--- config.mk ---
export PLATFORM = asap7
export DESIGN_NAME = pixel_fetch_engine
export DESIGN_NICKNAME = d
export VERILOG_FILES = /design/src/rtl/pixel_fetch_engine.sv
export SDC_FILE = /design/constraint.sdc
export NUM_CORES = 1
export LEC_CHECK = 0
export BUFFER_PORTS_ARGS = -buffer_cell BUFx2_ASAP7_75t_R
export CORE_ASPECT_RATIO = 1.75
export CORE_MARGIN = 1
export CORE_UTILIZATION = 45
export CORNER = WC
export DETAILED_ROUTE_END_ITERATION = 6
export PLACE_DENSITY = 0.66
export SYNTH_ARGS = -nofsm -noshare
export SYNTH_HDL_FRONTEND = slang
export SYNTH_SLANG_ARGS = --single-unit
export TNS_END_PERCENT = 1
--- constraint.sdc ---
# times in ps, capacitances in fF
create_clock -name clk -period 400 [get_ports clk]
set_input_delay 80 -clock clk [delete_from_list [all_inputs] [get_ports clk]]
set_output_delay 80 -clock clk [all_outputs]
set_load 3 [all_outputs]
--- src/rtl/pixel_fetch_engine.sv ---
// pixel_fetch_engine: raster-order framebuffer reader feeding a show-ahead pixel FIFO.
// Optional macro UNDERFLOW_COUNT_EN adds underflow_count (last-frame empty-pop total).
module pixel_fetch_engine #(
   parameter int          H_RES         = 640,
   parameter int          V_RES         = 480,
   parameter int          ADDR_W        = 19,
   parameter int          FIFO_DEPTH    = 16,
   parameter int          RD_LATENCY    = 1,
   parameter logic [11:0] UNDERFLOW_RGB = 12'hF0F,
   localparam int         LVL_W         = $clog2(FIFO_DEPTH) + 1
) (
   input  logic              clk,
   input  logic              rst,
   input  logic              en_fetching,
   input  logic              active_video,
   output logic [11:0]       current_pixel,
   output logic              mem_rd_en,
   output logic [ADDR_W-1:0] mem_addr,
   input  logic [11:0]       mem_rd_data,
   output logic [LVL_W-1:0]  fifo_level,
   output logic              underflow,
   output logic              frame_done
`ifdef UNDERFLOW_COUNT_EN
   ,
   output logic [15:0]       underflow_count
`endif
);

   localparam int                PTR_W     = $clog2(FIFO_DEPTH);
   localparam logic [ADDR_W-1:0] LAST_ADDR = ADDR_W'(H_RES * V_RES - 1);
   localparam logic [LVL_W:0]    DEPTH_L   = FIFO_DEPTH[LVL_W:0];

   typedef enum logic [1:0] {IDLE, FETCH, DONE} state_t;
   state_t state, next_state;

   logic [11:0]           fifo_mem [FIFO_DEPTH];
   logic [PTR_W-1:0]      wr_ptr, rd_ptr;
   logic [RD_LATENCY-1:0] vld_p;
   logic [LVL_W:0]        inflight;
   logic                  flush, push, pop, empty, uf_evt;

   always_ff @(posedge clk) begin
      if (rst) state <= IDLE;
      else     state <= next_state;
   end

   always_comb begin
      next_state = state;
      case (state)
         IDLE:    if (en_fetching) next_state = FETCH;
         FETCH:   if (!en_fetching) next_state = IDLE;
                  else if (mem_rd_en && mem_addr == LAST_ADDR) next_state = DONE;
         DONE:    if (!en_fetching) next_state = IDLE;
         default: next_state = IDLE;
      endcase
   end

   // Credit rule: FIFO occupancy plus reads still in the latency pipe never exceeds depth
   always_comb begin
      mem_rd_en  = (state == FETCH) && (({1'b0, fifo_level} + inflight) < DEPTH_L);
      frame_done = (state == DONE);
   end

   always_comb begin
      inflight = '0;
      for (int i = 0; i < RD_LATENCY; i++) inflight = inflight + {{LVL_W{1'b0}}, vld_p[i]};
   end

   assign empty         = (fifo_level == '0);
   assign push          = vld_p[RD_LATENCY-1];
   assign pop           = active_video && !empty;
   assign uf_evt        = active_video && empty && (state != IDLE);
   assign flush         = rst || (next_state == IDLE);
   assign current_pixel = empty ? UNDERFLOW_RGB : fifo_mem[rd_ptr];

   // Return stage: valid bits ride alongside the memory latency; data lands on exit
   always_ff @(posedge clk) begin
      if (flush) begin
         vld_p      <= '0;
         mem_addr   <= '0;
         wr_ptr     <= '0;
         rd_ptr     <= '0;
         fifo_level <= '0;
         underflow  <= 1'b0;
      end else begin
         vld_p[0] <= mem_rd_en;
         for (int i = 1; i < RD_LATENCY; i++) vld_p[i] <= vld_p[i-1];
         if (mem_rd_en) mem_addr <= mem_addr + ADDR_W'(1);
         if (push)      wr_ptr   <= wr_ptr + PTR_W'(1);
         if (pop)       rd_ptr   <= rd_ptr + PTR_W'(1);
         case ({push, pop})
            2'b10:   fifo_level <= fifo_level + LVL_W'(1);
            2'b01:   fifo_level <= fifo_level - LVL_W'(1);
            default: fifo_level <= fifo_level;
         endcase
         if (uf_evt) underflow <= 1'b1;
      end
   end

   always_ff @(posedge clk) begin
      if (push) fifo_mem[wr_ptr] <= mem_rd_data;
   end

`ifdef UNDERFLOW_COUNT_EN
   logic [15:0] ucnt;

   always_ff @(posedge clk) begin
      if (flush) ucnt <= '0;
      else if (uf_evt && ucnt != 16'hFFFF) ucnt <= ucnt + 16'd1;
      if (rst) underflow_count <= '0;
      else if (state != IDLE && next_state == IDLE) underflow_count <= ucnt;
   end
`endif

endmodule
=== Word-level counts from Yosys, hierarchy flattened ===
Memory sizes are Yosys's and may differ from the RTL's. A register that Yosys moved wholly into a read port is not among the register bits.
Index checks and enable logic that the tools add are counted.

* Add/subtract/negate cells: 6
* $mul: 0
* Div/mod/pow operators: 0
* Magnitude comparators: 1
* Equal/unequal tests: 5
* Shift-type cells: 0
* Multiplexer cells: 11
* Bitwise gates (word level): 0
* Reductions and logical operators: 12

{| class="wikitable"
|+ Operator list
! cell !! count
|-
| $add A19 B1 Y19 const B || 1
|-
| $eq A19 B19 Y1 const B || 1
|-
| $mux W12 || 1
|-
| $pmux W5 S2 || 1
|-
| $add A4 B1 Y4 const B || 2
|-
| $mux W2 || 4
|-
| $mux W4 || 2
|-
| $add A5 B1 Y6 || 1
|-
| $lt A6 B5 Y1 const B || 1
|-
| $pmux W2 S3 || 1
|-
| $add A5 B1 Y5 const B || 1
|-
| $logic_and A1 B1 Y1 || 5
|-
| $logic_not A5 Y1 || 1
|-
| $sub A5 B1 Y5 const B || 1
|-
| $eq A2 B1 Y1 const B || 2
|-
| $eq A2 B2 Y1 const B || 2
|-
| $logic_not A2 Y1 || 2
|-
| $reduce_bool A2 Y1 || 2
|-
| $mux W1 || 2
|-
| $logic_not A1 Y1 || 1
|-
| $logic_or A1 B1 Y1 || 1
|}

* Bits in registers: 36
* Bits in latches: 0
* Memory bits (writable): 192
* Bits in read-only memories: 0
* Bits of input ports: 16
* Output and inout bits: 39
* Word-level logic and storage cells: 43
* Memories: 1

{| class="wikitable"
|+ Memories
! name !! words !! bits a word !! read ports !! clocked after Yosys merged registers in !! wr ports !! RTL line !! source
|-
| fifo_mem || 16 || 12 || 1 || 1 || 1 || 36 || <nowiki>logic [11:0] fifo_mem [FIFO_DEPTH];</nowiki>
|}

=== Depth between registers and ports, before layout ===
* Depth in word-level cells: 10
* Depth in mapped cells: 9
* Mapped depth without buffers: 8

=== Worst setup path after synthesis ===
Ideal clock, no wire load.

* Path kind: register -> register
* Start point: reg fifo_level[2]
* End point: reg fifo_level[4]
* Library setup time: 28.1 ps
* Arrival: 436.4 ps
* Data required time: 371.9 ps
* Path slack: -64.6 ps
* Cell stages (with the launch flop): 9
* Buffers on the path: 0
* Period minus slack after synthesis: 464.6 ps
* Cells stage by stage: DFFHQNx1 AND5x1 NOR3x1 FAx1 INVx1 OA21x2 AO32x1 XNOR2x2 AND2x2

* Cells in the longest elaborated chain, start to end: 9
* Elaborated cells between the ends (all ways): 18

{| class="wikitable"
|+ Ends and longest elaborated chain
! element !! RTL line !! source
|-
| start: declaration || 20 || <nowiki>output logic [LVL_W-1:0] fifo_level,</nowiki>
|-
| start signal: assignment || 92 || <nowiki>2'b10: fifo_level <= fifo_level + LVL_W'(1);</nowiki>
|-
| start signal: assignment || 93 || <nowiki>2'b01: fifo_level <= fifo_level - LVL_W'(1);</nowiki>
|-
| start signal: assignment || 94 || <nowiki>default: fifo_level <= fifo_level;</nowiki>
|-
| $add A5 B1 Y6 || 60 || <nowiki>mem_rd_en = (state == FETCH) && (({1'b0, fifo_level} + inflight) < DEPTH_L);</nowiki>
|-
| $lt A6 B5 Y1 || 60 ||
|-
| $logic_and A1 B1 Y1 || 60 ||
|-
| $logic_and A1 B1 Y1 || 52 || <nowiki>else if (mem_rd_en && mem_addr == LAST_ADDR) next_state = DONE;</nowiki>
|-
| $mux W2 || 52 ||
|-
| $mux W2 || 51 || <nowiki>FETCH: if (!en_fetching) next_state = IDLE;</nowiki>
|-
| $pmux W2 S3 || 49 || <nowiki>case (state)</nowiki>
|-
| $logic_not A2 Y1 || 73 || <nowiki>assign flush = rst || (next_state == IDLE);</nowiki>
|-
| $logic_or A1 B1 Y1 || 73 ||
|}

Parallel ways exist; a longest one is shown, timed or not.
A chain may end at the register's enable or synchronous reset.

==> results.md <==
- Port Buffers: 54
- Remaining Overflow, GRT: 0
- CTS Sinks: 232
- Clk pwr share: 0.376
- GP Congestion: 0.5612
- Most frequent cells in the layout: DFFHQNx1, NAND2x1, BUFx2
- CTS clock-pin slew for the worst setup and hold paths: 26 ps
- Crit Path Class: register to primary output
- # IOs: 55
- Fin crit period: 615.3 ps
- N_diodes: 0
- Insertion delay to the later sink of the worst-skew pair: 119 ps
- Final worst path period share: 1.538
- Fin nets: 1434
- Cell Area, Synth: 159.4 um^2
- Max H-tree Level: 1
- Largest vdd supply drop: 2.472 mV
- Logic gate share of total power: 0.102
- Area growth from synthesis to layout: 16.24%
- Drt wl/cell: 2.024 um
- Crit path launch type: register
- Residual DRC: 0
- Vias in the first global route: 10230
- Post-DP HPWL: 2260 um
- NetSw: 246.2 uW
- First-pass GRT wire length: 5071 um
- Placed cell count: 1580
- Fin cells: 1607
- Hold Crit Depth: 5
- DRT Pass-1 Iters: 5
- Post-Route WL: 3252 um
- Data arrival, critical path: 535 ps
- Critical Path Fanout Max: 14
- Internal: 827.5 uW
- Kind of end point of the critical path: primary output
- Reg2Reg Depth: 8
- Skew final: 12.84 ps
- GR Util All Layers: 0.08887
- DR WL M3: 1752 um
- Inserted Clock Buffers: 14
- #FFs+latches synth: 232
- Core area: 347.6 um^2
- Final-report hold violation count: 0
- Ys Warns: 1
- Status: complete, but fails checks
- Final setup margin: -215.3 ps
- Largest net degree at the start of global routing: 45
- Actual slew at the worst max-slew pin: 104.1 ps
- Synth Instances: 1278
- Count of final setup violators: 78
- Share of cells above drive strength 1: 0.3811
- # rows: 91
- Failing checks: setup timing
- Initial detailed-routing violation count: 191
- Starting Density: 0.4586
- Commonest non-fill, non-tap cell in the layout: DFFHQNx1
- Max Clock Freq: 1625 MHz
- Die extent in y: 26.90 um
- Routed vias/inst: 6.804
- Unrepaired setup endpoints after global routing: yes
- Root Buffer: BUFx8
- Die area: 436.5 um^2
- Worst hold path type: primary input to register
- Layout Utilization: 0.5330
- Switching part of the total: 0.2287
- Mapped Avg Cell Area: 0.1247 um^2
- Critical path required time: 320 ps
- Relative slew slack: 0.6747
- Post-Syn Nets: 1295
- Pre-CTS setup slack: -94.89 ps
- Seq/Total Area, Yosys: 0.4244
- Clock Tree Buf Depth: 3
- Reported max-cap violation count: 0
- PwrDens: 5811 nW/um^2
- Register share of total power: 0.523
- CTS tree: done
- Routed Antenna Nets: 0
- M4 WL: 246 um
- Via count: 10930
- Final slew viol count: 0
- DIE WIDTH: 16.23 um
- Static leakage: 2968 nW
- Distinct cell type count of the synthesized netlist: 35
- M2 wire length: 1188 um
[power by group through the flow]
stage	sequential [mW]	clock (mW)	combinational [mW]
after floorplan	0.581	0	0.0779
after global placement	0.582	0	0.104
after detailed placement	0.581	0	0.104
after CTS	0.563	0.409	0.108
after global routing	0.563	0.424	0.114
final	0.563	0.405	0.109
[sequential cells by signal (all words and copies together), names as in the netlist, named ones only]
signal	count
fifo_mem	192
mem_addr	19
fifo_level	5
rd_ptr	4
wr_ptr	4
state	2
push	1
underflow	1
[layer usage]
metal | global-route usage | share of wire
M5 | 0.01785 | 0.020
M3 | 0.2033 | 0.54
M4 | 0.01632 | 0.076
M6 | 0 | 0
M2 | 0.1885 | 0.37
M7 | 0 | 0
[synthesized netlist by cell type, drive strengths merged]
master	number	area (um^2)
DFFHQN	232	67.65
NAND2	200	17.50
INV	138	6.109
OA21	115	11.74
BUF	106	8.092
OA211	99	11.55
AO21	98	8.573
NOR2	87	7.611
OR3	75	6.576
AND3	45	3.951
AND2	25	2.245
XNOR2	16	2.595
OR4	11	1.210
OR5	8	0.9477
OAI21	6	0.6998
OR2	4	0.3791
AO32	3	0.3499
XOR2	3	0.4811
NOR3	2	0.3208
AND4	1	0.1021
AND5	1	0.1166
AOI21	1	0.1166
FA	1	0.2041
NAND3	1	0.2916
[timing repair]
action,4_1_cts,5_1_grt
endpoints found under the setup margin,114,123
hold buffers,2,0
pin swaps,8,7
gates cloned,0,0
hold endpoints to repair,1,0
resized for setup,48,30
setup buffers,1,0
[cells by family after synthesis]
| logic type | count (synthesis) | share of synthesized area |
|---|---|---|
| and+or+nand+nor | 460 | 0.2588 |
| AOI/OAI and AO/OA | 322 | 0.2072 |
| adders and majority gates | 1 | 0.001281 |
| buffers and inverters | 244 | 0.08909 |
| DFF | 232 | 0.4244 |
| xor gates and xnor gates | 19 | 0.01930 |
[worst paths after layout]
kind                         from               end  slack [ps]
setup / recovery         register  current_pixel[2]        -215
hold / removal                rst          state[1]          25
setup reg to reg    fifo_level[1]     fifo_level[4]         -42
hold reg to reg   fifo_mem[10][4]   fifo_mem[10][4]          98
[cell type report]
class	instances	area [um^2]
tap	182	5.307
sequential	232	67.71
timing repair buffer	229	22.18
multi-input combinational	802	78.08
clock buffer	19	5.016
clock inverter	5	0.7144
fill	1828	162.3
inverter	138	6.284
[metrics by stage]
| stage | setup TNS (ps) | hold WS [ps] | power, mW | cell area [um^2] |
|---|---|---|---|---|
| floorplan | -1185 | 90.05 | 0.6591 | 159.8 |
| finish | -3500 | 25.04 | 1.077 | 185.3 |
| CTS | -3388 | 17.11 | 1.080 | 184.1 |
| global placement | -1904 | 97.45 | 0.6854 | 176.5 |
| global route | -4467 | 20.52 | 1.101 | 185.3 |
| detailed placement | -2023 | 97.38 | 0.6856 | 176.5 |
[worst max-delay path, stage by stage (launching register included)]
cell      delay, ps
DFFHQNx3        120
BUFx6f           47
BUFx12f          35
OA211x2          53
OR3x1            47
AND3x1           26
OR3x1            45
BUFx2            38
Note: power is estimated with default switching activity, not from simulation.
